`src/rtl/bounce_box_ctrl.sv`:
```
// One axis of the bouncing box: steps by STEP per enabled cycle, clamps and
// reverses at 0 and LIMIT-SIZE.
module bounce_box_ctrl #(
  parameter int CW    = 26,
  parameter int LIMIT = 800,
  parameter int SIZE  = 64,
  parameter int STEP  = 2
) (
  input  logic          pixclk,
  input  logic          rst_n,
  input  logic          step_en,
  output logic [CW-1:0] pos
);

  localparam logic [CW-1:0] L_CW   = CW'(LIMIT);
  localparam logic [CW-1:0] S_CW   = CW'(SIZE);
  localparam logic [CW-1:0] P_CW   = CW'(STEP);
  localparam logic [CW-1:0] MAX_CW = CW'(LIMIT - SIZE);

  logic [CW-1:0] r_pos, w_pos;
  logic          r_left, w_left;

  // Next position: move one step, or clamp to the edge and flip direction.
  always_comb begin
    w_pos  = r_pos;
    w_left = r_left;
    if (!r_left) begin
      if (r_pos + P_CW + S_CW <= L_CW) w_pos = r_pos + P_CW;
      else begin
        w_pos  = MAX_CW;
        w_left = 1'b1;
      end
    end else begin
      if (r_pos >= P_CW) w_pos = r_pos - P_CW;
      else begin
        w_pos  = '0;
        w_left = 1'b0;
      end
    end
  end

  // Position/direction register, updated once per frame.
  always_ff @(posedge pixclk or negedge rst_n) begin
    if (!rst_n) begin
      r_pos  <= '0;
      r_left <= 1'b0;
    end else if (step_en) begin
      r_pos  <= w_pos;
      r_left <= w_left;
    end
  end

  assign pos = r_pos;

endmodule

```
`config.mk`:
```
export PLATFORM = ihp-sg13g2
export DESIGN_NAME = bounce_box_ctrl
export DESIGN_NICKNAME = d
export VERILOG_FILES = /design/src/rtl/bounce_box_ctrl.sv
export SDC_FILE = /design/constraint.sdc
export NUM_CORES = 1
export LEC_CHECK = 0
export BUFFER_PORTS_ARGS = -buffer_cell sg13g2_buf_2
export CAP_MARGIN = 20
export CORE_MARGIN = 20
export CORE_UTILIZATION = 35
export CTS_CLUSTER_DIAMETER = 30
export DETAILED_ROUTE_END_ITERATION = 10
export GPL_ROUTABILITY_DRIVEN = 0
export PLACE_DENSITY = 0.59
export SYNTH_ARGS = -nofsm -noshare
export SYNTH_HDL_FRONTEND = slang
export SYNTH_SLANG_ARGS = --single-unit
```
`constraint.sdc`:
```
create_clock -name pixclk -period 2 [get_ports pixclk]
set_input_delay 0.3 -clock pixclk [delete_from_list [all_inputs] [get_ports pixclk]]
set_output_delay 0.3 -clock pixclk [all_outputs]
set_load 0.005 [all_outputs]
```
`ihp-sg13g2_excerpts/config.mk`:
```
# Excerpt of ihp-sg13g2/config.mk
# The design's config.mk overrides what is set with ?=.
export DONT_USE_CELLS += \
sg13g2_lgcp_1 \
sg13g2_sighold \
sg13g2_slgcp_1 \
sg13g2_dfrbp_2
export MIN_ROUTING_LAYER    ?= Metal2
export MAX_ROUTING_LAYER    ?= Metal5
```
`ihp-sg13g2_excerpts/tech.lef`:
```
# Excerpt of ihp-sg13g2/lef/sg13g2_tech.lef
LAYER Metal1
  TYPE ROUTING ;
  DIRECTION HORIZONTAL ;
  PITCH 0.42 ;
  WIDTH 0.16 ;
END Metal1
LAYER Metal2
  TYPE ROUTING ;
  DIRECTION VERTICAL ;
  PITCH 0.48 ;
  WIDTH 0.20 ;
END Metal2
LAYER Metal3
  TYPE ROUTING ;
  DIRECTION HORIZONTAL ;
  PITCH 0.42 ;
  WIDTH 0.20 ;
END Metal3
LAYER Metal4
  TYPE ROUTING ;
  DIRECTION VERTICAL ;
  PITCH 0.48 ;
  WIDTH 0.20 ;
END Metal4
LAYER Metal5
  TYPE ROUTING ;
  DIRECTION HORIZONTAL ;
  PITCH 0.42 ;
  WIDTH 0.20 ;
END Metal5
# Excerpt of ihp-sg13g2/lef/sg13g2_stdcell.lef
SITE CoreSite
  CLASS CORE ;
  SIZE 0.48 BY 3.78 ;
END CoreSite
```
`ihp-sg13g2_excerpts/setRC.tcl`:
```
# Excerpt of ihp-sg13g2/setRC.tcl
# kohm/um and pF/um, for estimates until the routed wires are extracted.
set_layer_rc -layer Metal2 -resistance 2.53519E-03 -capacitance 1.69121E-04
set_layer_rc -layer Metal3 -resistance 1.54329E-03 -capacitance 1.82832E-04
set_layer_rc -layer Metal4 -resistance 6.31424E-04 -capacitance 1.66454E-04
set_layer_rc -layer Metal5 -resistance 6.84051E-04 -capacitance 8.57431E-05
set_wire_rc -signal -resistance 2.07259E-03 -capacitance 1.73072E-04
set_wire_rc -clock -resistance 2.48603E-03 -capacitance 1.44812E-04
```
`ihp-sg13g2_excerpts/cells.lib`:
```
/* Parts of the Liberty data used for synthesis and timing (excerpt, values as in the source). It
   holds, for a selection of cell families, the type with the most instances after synthesis (run
   1). It also covers part of the worst setup path after layout (run 1). Delay tables are given for
   some arcs of that path, cut to the rows and columns near its slews and loads. Where several
   tables fit an arc's edges, the slowest sets its delay; tables that set no delay on this path are
   left out. Other cells, attributes and tables are omitted. */
/* ihp-sg13g2/lib/sg13g2_stdcell_typ_1p20V_25C.lib */
library (sg13g2_stdcell_typ_1p20V_25C) {
  delay_model : table_lookup;
  capacitive_load_unit (1,pf);
  leakage_power_unit : "1pW";
  time_unit : "1ns";
  voltage_unit : "1V";
  nom_temperature : 25;
  nom_voltage : 1.2;
  operating_conditions (sg13g2_stdcell_typ_1p20V_25C) {
    process : 1;
    temperature : 25;
    voltage : 1.2;
  }
  lu_table_template (TIMING_DELAY_7x7ds1) {
    variable_1 : input_net_transition;
    variable_2 : total_output_net_capacitance;
  }
  cell (sg13g2_a22oi_1) {
    area : 10.8486;
    cell_leakage_power : 138.865;
    pin (Y) {
      direction : "output";
      function : "!((A1*A2)+(B1*B2))";
    }
    pin (A1) {
      direction : "input";
      capacitance : 0.00310361;
    }
    pin (A2) {
      direction : "input";
      capacitance : 0.00309569;
    }
    pin (B1) {
      direction : "input";
      capacitance : 0.00303787;
    }
    pin (B2) {
      direction : "input";
      capacitance : 0.00301539;
    }
  }
  cell (sg13g2_and2_1) {
    area : 9.072;
    pin (X) {
      direction : "output";
      function : "(A*B)";
      timing () {
        related_pin : "B";
        timing_sense : positive_unate;
        timing_type : combinational;
        cell_fall (TIMING_DELAY_7x7ds1) {
          index_1 ("0.0966, 0.174");
          index_2 ("0.039, 0.0648");
          values ( \
            "0.190214, 0.247848", \
            "0.215178, 0.272913" \
          );
        }
      }
    }
    pin (A) {
      direction : "input";
      capacitance : 0.00254256;
    }
    pin (B) {
      direction : "input";
      capacitance : 0.00253612;
    }
  }
  cell (sg13g2_dfrbpq_1) {
    area : 48.9888;
    cell_leakage_power : 510.516;
    pin (Q) {
      direction : "output";
      function : "IQ";
      timing () {
        related_pin : "CLK";
        timing_sense : non_unate;
        timing_type : rising_edge;
        cell_rise (TIMING_DELAY_7x7ds1) {
          index_1 ("0.0186, 0.0966, 0.174");
          index_2 ("0.0234, 0.039");
          values ( \
            "0.221556, 0.264872", \
            "0.259702, 0.303134", \
            "0.28525, 0.328671" \
          );
        }
      }
    }
    pin (CLK) {
      direction : "input";
      capacitance : 0.00276968;
    }
    pin (D) {
      direction : "input";
      capacitance : 0.00141962;
    }
    pin (RESET_B) {
      direction : "input";
      capacitance : 0.00508666;
    }
    ff (IQ,IQN) {
      clear : "RESET_B'";
      clocked_on : "CLK";
      next_state : "D";
    }
  }
  cell (sg13g2_mux2_1) {
    area : 18.144;
    pin (X) {
      direction : "output";
      function : "(!S*A0)+(S*A1)";
      timing () {
        related_pin : "S";
        timing_sense : positive_unate;
        timing_type : combinational;
        when : "(!A0 * A1)";
        cell_rise (TIMING_DELAY_7x7ds1) {
          index_1 ("0.0966, 0.174");
          index_2 ("0.001, 0.0234, 0.039");
          values ( \
            "0.113414, 0.183284, 0.227079", \
            "0.136715, 0.207691, 0.251577" \
          );
        }
      }
    }
    pin (A0) {
      direction : "input";
      capacitance : 0.00278055;
    }
    pin (A1) {
      direction : "input";
      capacitance : 0.00288461;
    }
    pin (S) {
      direction : "input";
      capacitance : 0.00505031;
    }
  }
  cell (sg13g2_nand2_1) {
    area : 7.2576;
    cell_leakage_power : 81.2456;
    pin (Y) {
      direction : "output";
      function : "!(A*B)";
    }
    pin (A) {
      direction : "input";
      capacitance : 0.00288593;
    }
    pin (B) {
      direction : "input";
      capacitance : 0.00297812;
    }
  }
  cell (sg13g2_nand4_1) {
    area : 10.8864;
    pin (Y) {
      direction : "output";
      function : "!(A*B*C*D)";
      timing () {
        related_pin : "A";
        timing_sense : negative_unate;
        timing_type : combinational;
        cell_fall (TIMING_DELAY_7x7ds1) {
          index_1 ("0.0186, 0.0966, 0.174");
          index_2 ("0.001, 0.0234");
          values ( \
            "0.0571422, 0.23621", \
            "0.0832838, 0.269501", \
            "0.101703, 0.302745" \
          );
        }
      }
    }
    pin (A) {
      direction : "input";
      capacitance : 0.00287103;
    }
    pin (B) {
      direction : "input";
      capacitance : 0.00301034;
    }
    pin (C) {
      direction : "input";
      capacitance : 0.00302907;
    }
    pin (D) {
      direction : "input";
      capacitance : 0.00299934;
    }
  }
  cell (sg13g2_nor4_2) {
    area : 21.7728;
    pin (Y) {
      direction : "output";
      function : "!(A+B+C+D)";
      timing () {
        related_pin : "B";
        timing_sense : negative_unate;
        timing_type : combinational;
        cell_rise (TIMING_DELAY_7x7ds1) {
          index_1 ("0.0966, 0.174, 0.3294");
          index_2 ("0.001, 0.0468");
          values ( \
            "0.131772, 0.407908", \
            "0.148284, 0.429142", \
            "0.171035, 0.469407" \
          );
        }
      }
    }
    pin (A) {
      direction : "input";
      capacitance : 0.00575888;
    }
    pin (B) {
      direction : "input";
      capacitance : 0.00571716;
    }
    pin (C) {
      direction : "input";
      capacitance : 0.00567206;
    }
    pin (D) {
      direction : "input";
      capacitance : 0.00553397;
    }
  }
  cell (sg13g2_o21ai_1) {
    area : 9.072;
    cell_leakage_power : 126.64;
    pin (Y) {
      direction : "output";
      function : "!((A1+A2)*B1)";
    }
    pin (A1) {
      direction : "input";
      capacitance : 0.00337155;
    }
    pin (A2) {
      direction : "input";
      capacitance : 0.0033406;
    }
    pin (B1) {
      direction : "input";
      capacitance : 0.00320963;
    }
  }
  cell (sg13g2_xor2_1) {
    area : 14.5152;
    pin (X) {
      direction : "output";
      function : "(A^B)";
      timing () {
        related_pin : "B";
        timing_sense : positive_unate;
        timing_type : combinational;
        when : "!A";
        cell_rise (TIMING_DELAY_7x7ds1) {
          index_1 ("0.0186, 0.0966, 0.174");
          index_2 ("0.001, 0.0234");
          values ( \
            "0.0748588, 0.203347", \
            "0.106176, 0.236836", \
            "0.127468, 0.258204" \
          );
        }
      }
    }
    pin (A) {
      direction : "input";
      capacitance : 0.00574527;
    }
    pin (B) {
      direction : "input";
      capacitance : 0.00513561;
    }
  }
}
```
* Yosys cells after proc, flatten, opt, wreduce, memory -nomap -nowiden
Cells that the tools add are included.
** Word-level totals
- Register bits after elaboration :: 27
- Memory bits (read-only) :: 0
- Bits in latches :: 0
- Memory bits (writable) :: 0
- Memories :: 0
- Input port bits :: 3
** Operators by class
- Bitwise operators :: 0
- Magnitude comparators :: 2
- Equality and inequality tests :: 0
- Add/subtract/negate cells :: 3
- Shift operators :: 0
- $mul :: 0
- Reductions and logical operators :: 0
- Mux-type cells :: 6
- Divide/modulo/power cells :: 0
** Operators with widths (number)
- two-way mux 26 bit :: 3
- adder 26 x 2 -> 26 bit, second input constant :: 1
- adder 26 x 7 -> 26 bit, second input constant :: 1
- >= comparator 26 x 2 -> 1 bit, second input constant :: 1
- <= comparator 26 x 10 -> 1 bit, second input constant :: 1
- subtractor 26 x 2 -> 26 bit, second input constant :: 1
- two-way mux 1 bit :: 3

* Longest topological paths before layout
Gate-level depths: netlist (run 1).
- Depth in word-level cells :: 5
- Depth in mapped cells :: 13
- Mapped depth without buffers :: 9

* Least setup slack after synthesis (run 1)
OpenSTA, ideal clock, no wires.
- Path kind :: register to register
- Start point :: register r_pos[3] (netlist: pos[3])
- End point :: register r_pos[24] (netlist: pos[24])
- Setup slack :: 0.255 ns
- Required time :: 1.881 ns
- Data arrival time :: 1.627 ns
- Stages on the path, launching flop included :: 14
- Path buffers :: 4
- Library setup time :: 0.119 ns
- Cells stage by stage :: dfrbpq_1 buf_8 nand3_1 buf_2 or2_1 nor4_1 xor2_1 mux2_1 nand4_1 nor2_2 nand3_1 buf_4 buf_4 nand2_1
** Between the ends
- Word-level cells in the longest chain between the ends :: 5
- Elaborated cells on any way between the ends :: 8
** Ends and longest elaborated chain
- start, declared :: RTL line 20 : logic [CW-1:0] r_pos, w_pos;
- start signal, assigned :: RTL line 48 : r_pos <= w_pos;
- adder 26 x 2 -> 26 bit :: RTL line 28 : if (r_pos + P_CW + S_CW <= L_CW) w_pos = r_pos + P_CW;
- adder 26 x 7 -> 26 bit :: RTL line 28
- <= comparator 26 x 10 -> 1 bit :: RTL line 28
- two-way mux 26 bit :: RTL line 28
- two-way mux 26 bit * :: RTL line 27 : if (!r_left) begin
Every way passes the cells marked *; elsewhere a longest branch is shown, timed or not.
A chain may end at the register's enable or synchronous reset.

* Final worst setup path (run 1)
- Start point :: register r_pos[11] (netlist: pos[11])
- End point :: register r_pos[7] (netlist: pos[7])
Same word-level chain as after synthesis.

* Cells and area after synthesis (run 1), for the excerpt's cell types
** Instances and area
- o21ai_1 :: number 35, area 317.5 µm²
- nand2_1 :: number 28, area 203.2 µm²
- dfrbpq_1 :: number 26, area 1273.7 µm²
- a22oi_1 :: number 20, area 217.0 µm²
- nand4_1 :: number 9, area 98.0 µm²
- and2_1 :: number 9, area 81.6 µm²
- nor4_2 :: number 2, area 43.5 µm²
- xor2_1 :: number 2, area 29.0 µm²
- mux2_1 :: number 1, area 18.1 µm²
- types not in the excerpt (22) :: number 154, area 1493.3 µm²
- total :: number 286, area 3775.0 µm²

* Worst setup path after layout (run 1), arc by arc
With extracted wires. A load is pins plus wire; the timer also models wire resistance, so a delay can differ from the table's value at that load.
** Launch
- Path kind :: register to register
- Launch clock arrival :: 0.1946 ns
** Arc by arc
- dfrbpq_1 :: arc CLK -> Q, edge in and out rise -> rise, wire delay to the input 0.0000 ns, input transition 0.0490 ns, load 0.0303 pF, arc delay 0.2553 ns, arrival at the output 0.4499 ns
- and4_1 :: arc D -> X, edge in and out rise -> rise, wire delay to the input 0.0002 ns, input transition 0.1282 ns, load 0.0184 pF, arc delay 0.2409 ns, arrival at the output 0.6910 ns
- nand3_1 :: arc B -> Y, edge in and out rise -> fall, wire delay to the input 0.0003 ns, input transition 0.0982 ns, load 0.0180 pF, arc delay 0.1890 ns, arrival at the output 0.8803 ns
- nor4_2 :: arc B -> Y, edge in and out fall -> rise, wire delay to the input 0.0002 ns, input transition 0.1805 ns, load 0.0073 pF, arc delay 0.1880 ns, arrival at the output 1.0685 ns
- xor2_1 :: arc B -> X, edge in and out rise -> rise, wire delay to the input 0.0001 ns, input transition 0.1303 ns, load 0.0116 pF, arc delay 0.1775 ns, arrival at the output 1.2461 ns
- mux2_1 :: arc S -> X, edge in and out rise -> rise, wire delay to the input 0.0000 ns, input transition 0.1262 ns, load 0.0051 pF, arc delay 0.1352 ns, arrival at the output 1.3813 ns
- nand4_1 :: arc A -> Y, edge in and out rise -> fall, wire delay to the input 0.0001 ns, input transition 0.0396 ns, load 0.0093 pF, arc delay 0.1309 ns, arrival at the output 1.5123 ns
- and2_1 :: arc B -> X, edge in and out fall -> fall, wire delay to the input 0.0001 ns, input transition 0.1443 ns, load 0.0403 pF, arc delay 0.2078 ns, arrival at the output 1.7202 ns
- o21ai_1 :: arc A1 -> Y, edge in and out fall -> rise, wire delay to the input 0.0011 ns, input transition 0.1308 ns, load 0.0043 pF, arc delay 0.1280 ns, arrival at the output 1.8492 ns
- nand3_1 :: arc C -> Y, edge in and out rise -> fall, wire delay to the input 0.0000 ns, input transition 0.0866 ns, load 0.0025 pF, arc delay 0.0892 ns, arrival at the output 1.9385 ns
** At the end point
- Data arrival time :: 1.9385 ns
- Required time :: 2.0776 ns
- Setup slack :: 0.1391 ns

==> results of run 1 <==
## registers in the layout, summed over array words and instances (netlist names)
register,cells
r_left,1
pos,25
## through the flow
stage / power (mW) / instance area, um^2 / setup TNS (ns) / setup WS, ns / utilization, %
finish: 2.23 / 4270 / 0 / 0.139 / 41.9
global route: 2.40 / 4270 / -0.00823 / -0.00736 / 41.9
CTS: 2.23 / 4220 / 0 / 0.0628 / 41.5
detailed placement: 2.02 / 4140 / 0 / 0.0944 / 40.6
global placement: 2.01 / 4140 / 0 / 0.0921 / 40.6
floorplan: 1.71 / 3780 / 0 / 0.255 / -
## layer usage
layer   share of wire (%)  GRT usage (%)  routed length (um)
Metal2                 50           13.9                4290
Metal5               0.19              0                  16
Metal4                2.2              0                 193
Metal3                 48           10.6                4140
## final cells by class
type | instances | area (um^2) | area share, %
clock buffer | 5 | 72.6 | 1.70
timing repair buffer | 74 | 631 | 14.8
clock inverter | 2 | 10.9 | 0.255
multi-input combinational | 226 | 2210 | 51.8
inverter | 11 | 59.9 | 1.40
sequential | 26 | 1280 | 29.9
tie | 1 | 7.26 | 0.170
## what timing repair did
| action | in CTS | in global routing |
|---|---|---|
| setup buffers | 0 | 2 |
| gates resized for setup | 0 | 4 |
| endpoints found under the setup margin | 0 | 21 |
## cells in the final DEF (no fill, tap or decap), types with 4 or more instances in the layout
cell      Yosys  routed
a22oi_1      20      20
nand2b_1      6       6
and4_1        5       5
inv_1        11      13
and2_1        9       9
nor3_1       17      16
buf_1        10      39
buf_2         6      31
nor4_1        8       7
nand4_1       9       9
and3_1        6       6
nor2_1       17      17
o21ai_1      35      35
or3_1         5       5
nand3_1      18      18
dfrbpq_1     26      25
nor2b_1       5       5
nand3b_1      4       4
a21oi_1      17      17
buf_4         3       8
nand2_1      28      28
or2_1         4       4
## worst paths after layout
| path | start | cells after the start | endpoint |
|---|---|---|---|
| hold / removal | rst_n | 1 | pos[16] |
| max in group asynchronous | rst_n | 3 | pos[7] |
| hold reg to reg | r_left | 2 | r_left |
| setup / recovery | pos[11] | 9 | pos[7] |
| setup reg to reg | pos[11] | 9 | pos[7] |
| min in group pixclk | r_left | 2 | r_left |
## power breakdown
part           switching [mW]  internal, mW
Clock                   0.120        0.0957
Combinational           0.575         0.419
Sequential              0.111         0.911
Total                   0.806          1.43
## kinds of logic (layout without fill, tap and decap cells)
group                     Yosys count  count (layout)  synth area share [%]
xor gates and xnor gates            2               2                 0.769
buffers and inverters              33              92                  7.98
other                               1               1                 0.192
DFF                                26              26                  33.7
AOI/OAI and AO/OA                  77              77                  20.0
and+or+nand+nor                   146             146                  36.8
muxes                               1               1                 0.481
==> impl_metrics.tcl, run 1 <==
set metrics [dict create \
    yosysSeqAreaShare_pct 33.7 \
    drt_wl_total_um 8640 \
    crit_type "reg -> reg" \
    drc 0 \
    startpoint_type "flip-flop" \
    core_um2 10200 \
    clock_latency_ns 0.20 \
    power.leakage_nw 381 \
    hold_violations 0 \
    grt_pass1_vias 2375 \
    hp-class "in -> async" \
    clk_pin_slew_ns 0.05 \
    cts_max_level 2 \
    hold_ws_ns 0.337 \
    n_fill_cell 682 \
    vias 2291 \
    ir_worst_vdd_uv 3530 \
    cts.hold.buffers_added 0 \
    die_area_um2 20700 \
    cts_tree "built" \
    drive_above_1_share_pct 13.9 \
    yosysTopAreaCell "dfrbpq_1" \
    area_growth_pct 13.1 \
    fin_crit_sh_pct 93.0 \
    max_slew.worst_pin.slew_ns 0.349 \
    grt_max_degree 9 \
    rrSetupSlack_ns 0.14 \
    timing.fmax_mhz 537 \
    synth_common_cells "o21ai_1, nand2_1, dfrbpq_1" \
    syn-num-nets 289 \
    taps 0 \
    slew_viol_final 0 \
    via_per_inst 6.64 \
    cp.arrival_ns 1.94 \
    root_buffer "buf_4" \
    finalNetCount 348 \
    clk_path_buf_depth 2 \
    end_kind "flip-flop" \
    critPathRequiredTime_ns 2.08 \
    fanout_violations 0 \
    synthCells 286 \
    io_pins 29 \
    min_period_ns 1.86 \
    antenna_found_initial 0 \
    max_slew_margin_pct 86.1 \
    cp_num_buf_inv 0 \
    ys_warn_count 1 \
    grtUsageTotal_pct 6.03 \
    cp_cell_sequence "and4_1 > nand3_1 > nor4_2 > xor2_1 > mux2_1 > nand4_1 > and2_1 > o21ai_1 > nand3_1" \
    grt_pass1_wl_um 14200 \
    ys_ff_latch 26 \
    n_antenna_cell 0 \
    fin_skew_ns 0.00531 \
    io_buffers 27 \
    antenna_left 0 \
    cts_buffers 5 \
    first_iter_violations 169 \
    dp_cells 336 \
    path_max_fanout 7 \
    ys_types 31 \
    dominantRegCellSynth "dfrbpq_1" \
    cp_slowest_cell "dfrbpq_1" \
    dp_hpwl_um 6790 \
    die_w_um 144 \
    synth_most_common_cell "o21ai_1" \
    die_h_um 144 \
    cpPeakStageDelay_ns 0.26 \
    grt-ovfl-total 0 \
    ys_top_cells_by_area "dfrbpq_1, o21ai_1, a22oi_1, nand2_1, nand3_1" \
    status "completed" \
    synth_top_area_share_pct 33.7 \
    setup_viol 0 \
    power.density_nw_per_um2 523 \
    max_cap_viol_count 0 \
    initial_core_util_pct 37.1 \
    syn_area_per_cell_um2 13.2 \
    wire_per_inst_um 25.0 \
    path_delay_family "simple AND/OR/NAND/NOR gates" \
    synth.cell_area_um2 3780 \
    layout.cells.non_filler 345 \
    clkSinkCount 26 \
    drtPass1Iterations 4 \
    path_common_cell "nand3_1" \
    rows 26 \
]
No activity file was read; power rests on OpenSTA's default activity.
==> inputs of run 2 (changes only) <==
--- a/config.mk
+++ b/config.mk
@@ -5,7 +5,7 @@
 export SDC_FILE = /design/constraint.sdc
 export NUM_CORES = 1
 export LEC_CHECK = 0
-export BUFFER_PORTS_ARGS = -buffer_cell sg13g2_buf_2
+export BUFFER_PORTS_ARGS = -buffer_cell sg13g2_buf_1
 export CAP_MARGIN = 20
 export CORE_MARGIN = 20
 export CORE_UTILIZATION = 35
==> impl_metrics.tcl, run 2 (synthesized netlist as in run 1, its figures left out) <==
set metrics [dict create \
    taps 0 \
    cp_slowest_cell "dfrbpq_1" \
    status "completed" \
    hold_ws_ns 0.354 \
    setup_viol 0 \
    cp_num_buf_inv 3 \
    max_slew_margin_pct 86.6 \
    area_growth_pct 12.0 \
    io_pins 29 \
    path_max_fanout 8 \
    cts.hold.buffers_added 0 \
    drive_above_1_share_pct 5.49 \
    dp_hpwl_um 6800 \
    grt_pass1_wl_um 13700 \
    dp_worst_setup_slack_ns 0.0488 \
    path_common_cell "a221oi_1" \
    cts_tree "built" \
    slew_viol_final 0 \
    max_cap_viol_count 0 \
    clk_pin_slew_ns 0.05 \
    critPathRequiredTime_ns 2.05 \
    grt_max_degree 9 \
    hold_violations 0 \
    power_mw 2.21 \
    postPlaceCellArea_um2 4090 \
    antenna_found_initial 0 \
    end_kind "flip-flop" \
    fanout_violations 0 \
    finalInstanceArea_um2 4230 \
    antenna_left 0 \
    fin_crit_sh_pct 95.8 \
    clock_latency_ns 0.20 \
    final_cell_mix "buf_1, o21ai_1, nand2_1" \
    utilization_pct 41.5 \
    crit_type "reg -> reg" \
    drt_wl_total_um 8700 \
    drc 0 \
    root_buffer "buf_4" \
    power.leakage_nw 382 \
    rows 26 \
    n_antenna_cell 0 \
    layout_commonest_cell "buf_1" \
    grtUsageTotal_pct 5.81 \
    hp-class "in -> async" \
    vias 2279 \
    grt-ovfl-total 0 \
    n_fill_cell 675 \
    timing.fmax_mhz 522 \
    first_iter_violations 183 \
    path_delay_family "simple AND/OR/NAND/NOR gates" \
    die_area_um2 20700 \
    ff_latch_area_um2 1270 \
    die_h_um 144 \
    dp_cells 335 \
    clk_path_buf_depth 2 \
    largest_reg_flops 25 \
    cp.arrival_ns 1.97 \
    multi_input_area_um2 2200 \
    cts_buffers 5 \
    min_period_ns 1.92 \
    initial_core_util_pct 37.1 \
    cts_max_level 2 \
    clkSinkCount 26 \
    wire_per_inst_um 25.1 \
    setup_ws_ns 0.0850 \
    die_w_um 144 \
    layout.cells.non_filler 346 \
    io_buffers 27 \
    drtPass1Iterations 4 \
    core_um2 10200 \
    cp_cell_sequence "and4_1 > nand3_1 > buf_1 > nor4_1 > a221oi_1 > a221oi_1 > nand4_1 > nor2_2 > buf_2 > inv_1 > o21ai_1" \
    cpPeakStageDelay_ns 0.26 \
    startpoint_type "flip-flop" \
    via_per_inst 6.59 \
    max_slew.worst_pin.slew_ns 0.335 \
    ir_worst_vdd_uv 7400 \
    power.density_nw_per_um2 523 \
    grt_pass1_vias 2282 \
    finalNetCount 349 \
    fin_skew_ns 0.00131 \
    finalSetupTns_ns 0 \
]
run 2: changes by cell type in the layout (fill, tap and decap cells not counted), sizes merged:
cell / previous run / this run
buf: 79 / 80
run 2: where the power goes:
group,internal [mW],switching (mW)
registers,0.911,0.118
clock network,0.0955,0.112
logic,0.404,0.569
total,1.41,0.799
run 2: path summary, 6_finish.rpt:
check / from / endpoint / slack [ns] / depth (start not counted)
setup / recovery: pos[10] / pos[8] / 0.08 / 11
hold / removal: rst_n / pos[15] / 0.35 / 1
setup reg to reg: pos[10] / pos[8] / 0.08 / 11
hold reg to reg: pos[22] / pos[22] / 0.36 / 2
max in group asynchronous: rst_n / pos[6] / 1.19 / 3
min in group pixclk: pos[22] / pos[22] / 0.36 / 2
run 2: metal layers:
metal | track usage (%) | wire (um)
Metal2 | 13.7 | 4330
Metal3 | 9.87 | 4110
Metal4 | 0.0457 | 254
Metal5 | 0 | 0
run 2: what timing repair did:
action                     4_1_cts  5_1_grt
setup buffers                    0        4
setup endpoints to repair        0       24
gates resized for setup          0        2
run 2: layout make-up:
cell class,count,area share [%]
sequential,26,30.1
inverter,11,1.42
clock buffer,5,1.72
timing repair buffer,75,14.2
tie,1,0.172
multi-input combinational,226,52.1
clock inverter,2,0.258
run 2: worst reg2reg max path: cells and delay by family, from the launching register on:
kind / cells / stage delay [ns]
compound gates: 3 / 0.31
buf+inv: 3 / 0.31
flops: 1 / 0.26
simple gates: 5 / 0.89
==> inputs of run 3 (changes only) <==
--- a/config.mk
+++ b/config.mk
@@ -6,7 +6,6 @@
 export NUM_CORES = 1
 export LEC_CHECK = 0
 export BUFFER_PORTS_ARGS = -buffer_cell sg13g2_buf_1
-export CAP_MARGIN = 20
 export CORE_MARGIN = 20
 export CORE_UTILIZATION = 35
 export CTS_CLUSTER_DIAMETER = 30
==> constraint.sdc (replaced) <==
create_clock -name pixclk -period 2 [get_ports pixclk]
set_input_delay 0.2 -clock pixclk [delete_from_list [all_inputs] [get_ports pixclk]]
set_output_delay 0.2 -clock pixclk [all_outputs]
set_load 0.005 [all_outputs]
==> impl_metrics.tcl, run 3 (synthesized netlist as in run 1, its figures left out) <==
set metrics [dict create \
    layout_commonest_cell "buf_1" \
    rows 26 \
    min_period_ns 1.91 \
    clkSinkCount 26 \
    first_iter_violations 147 \
    grt_max_degree 9 \
    n_fill_cell 702 \
    drc 0 \
    die_h_um 144 \
    root_buffer "buf_4" \
    cp.arrival_ns 1.98 \
    die_area_um2 20700 \
    setup_ws_ns 0.0906 \
    hold_violations 0 \
    max_slew.worst_pin.slew_ns 0.328 \
    dp_worst_setup_slack_ns 0.0496 \
    hold_ws_ns 0.211 \
    slew_viol_final 0 \
    antenna_found_initial 0 \
    largest_reg_flops 25 \
    core_um2 10200 \
    end_kind "flip-flop" \
    power.leakage_nw 377 \
    timing.fmax_mhz 524 \
    grtUsageTotal_pct 5.75 \
    cts_tree "built" \
    max_cap_viol_count 0 \
    drt_wl_total_um 8580 \
    status "completed" \
    clock_latency_ns 0.20 \
    path_max_fanout 7 \
    grt_pass1_vias 2277 \
    top_layer_used "Metal4" \
    initial_core_util_pct 37.1 \
    startpoint_type "flip-flop" \
    metal3_wirelength_um 4070 \
    die_w_um 144 \
    cts_max_level 2 \
    area_growth_pct 12.1 \
    cts.hold.buffers_added 0 \
    hp-class "in -> async" \
    io_pins 29 \
    via_per_inst 6.58 \
    fanout_violations 0 \
    finalNetCount 352 \
    drtPass1Iterations 6 \
    drive_above_1_share_pct 5.16 \
    dp_hpwl_um 6760 \
    ir_worst_vdd_uv 3780 \
    utilization_pct 41.5 \
    grt_pass1_wl_um 13500 \
    dp_cells 337 \
    grt-ovfl-total 0 \
    cts_buffers 5 \
    power.density_nw_per_um2 521 \
    final_cell_mix "buf_1, o21ai_1, nand2_1" \
    max_slew_margin_pct 86.9 \
    layout.cells.non_filler 349 \
    crit_type "reg -> reg" \
    critPathRequiredTime_ns 2.07 \
    fin_skew_ns 0.00557 \
    wl_metal2_um 4150 \
    taps 0 \
    wire_per_inst_um 24.6 \
    wl_metal4_um 355 \
    vias 2298 \
    fin_crit_sh_pct 95.5 \
    n_antenna_cell 0 \
    setup_viol 0 \
    antenna_left 0 \
    clk_pin_slew_ns 0.05 \
    io_buffers 27 \
    clk_path_buf_depth 2 \
]
## run 3: cell count changes in the layout (fill, tap and decap cells not counted)
cell | before | now
buf_2 | 4 | 3
buf_1 | 67 | 72
dfrbpq_2 | 0 | 1
buf_4 | 7 | 6
nor4_2 | 3 | 2
nor4_1 | 7 | 8
and2_2 | 0 | 1
and2_1 | 9 | 8
dfrbpq_1 | 26 | 25
## run 3: cell type report
class / instances / area, um^2 / share of cell area, %
multi-input combinational: 226 / 2200 / 51.9
sequential: 26 / 1280 / 30.1
timing repair buffer: 78 / 611 / 14.4
clock buffer: 5 / 72.6 / 1.71
inverter: 11 / 59.9 / 1.41
clock inverter: 2 / 10.9 / 0.257
tie: 1 / 7.26 / 0.171
## run 3: repair_timing
item | CTS | global route
gates resized for setup | 0 | 3
endpoints found under the setup margin | 0 | 24
setup buffers | 0 | 5
## run 3: report_power, final
part | internal (mW) | switching (mW)
sequential | 0.912 | 0.114
clock | 0.0955 | 0.113
combinational | 0.400 | 0.572
total | 1.41 | 0.800
## run 3: worst paths after layout
path                            endpoint  slack, ns  cells past startpoint     from
worst max-delay path              pos[1]       0.09                     10  pos[11]
max in group asynchronous         pos[7]       1.24                      3    rst_n
worst min register to register   pos[10]       0.38                      2  pos[10]
worst max register to register    pos[1]       0.09                     10  pos[11]
worst min-delay path             pos[16]       0.21                      1    rst_n
min in group pixclk               pos[9]       0.36                      4  step_en
## run 3: worst max-delay path, stage by stage, from the launching register on
cell      delay [ns]
dfrbpq_1        0.25
and4_1          0.24
nand3_1         0.15
nor4_1          0.22
xor2_1          0.19
mux2_1          0.14
nand4_1         0.18
nor2_2          0.09
buf_2           0.14
o21ai_1         0.09
o21ai_1         0.09
## run 3: through the flow
stage	cell area, um^2	total power [mW]	TNS, ns
6_report	4230	2.21	0
3_5_place_dp	4100	1.99	0
2_1_floorplan	3780	1.71	0
5_1_grt	4230	2.36	-0.0723
4_1_cts	4180	2.20	0
3_3_place_gp	4100	1.98	0
## run 3: per-layer routing
metal,up-vias,GRT usage [%]
Metal1,1182,-
Metal3,67,10.0
Metal4,0,0
Metal5,-,0
Metal2,1049,13.3
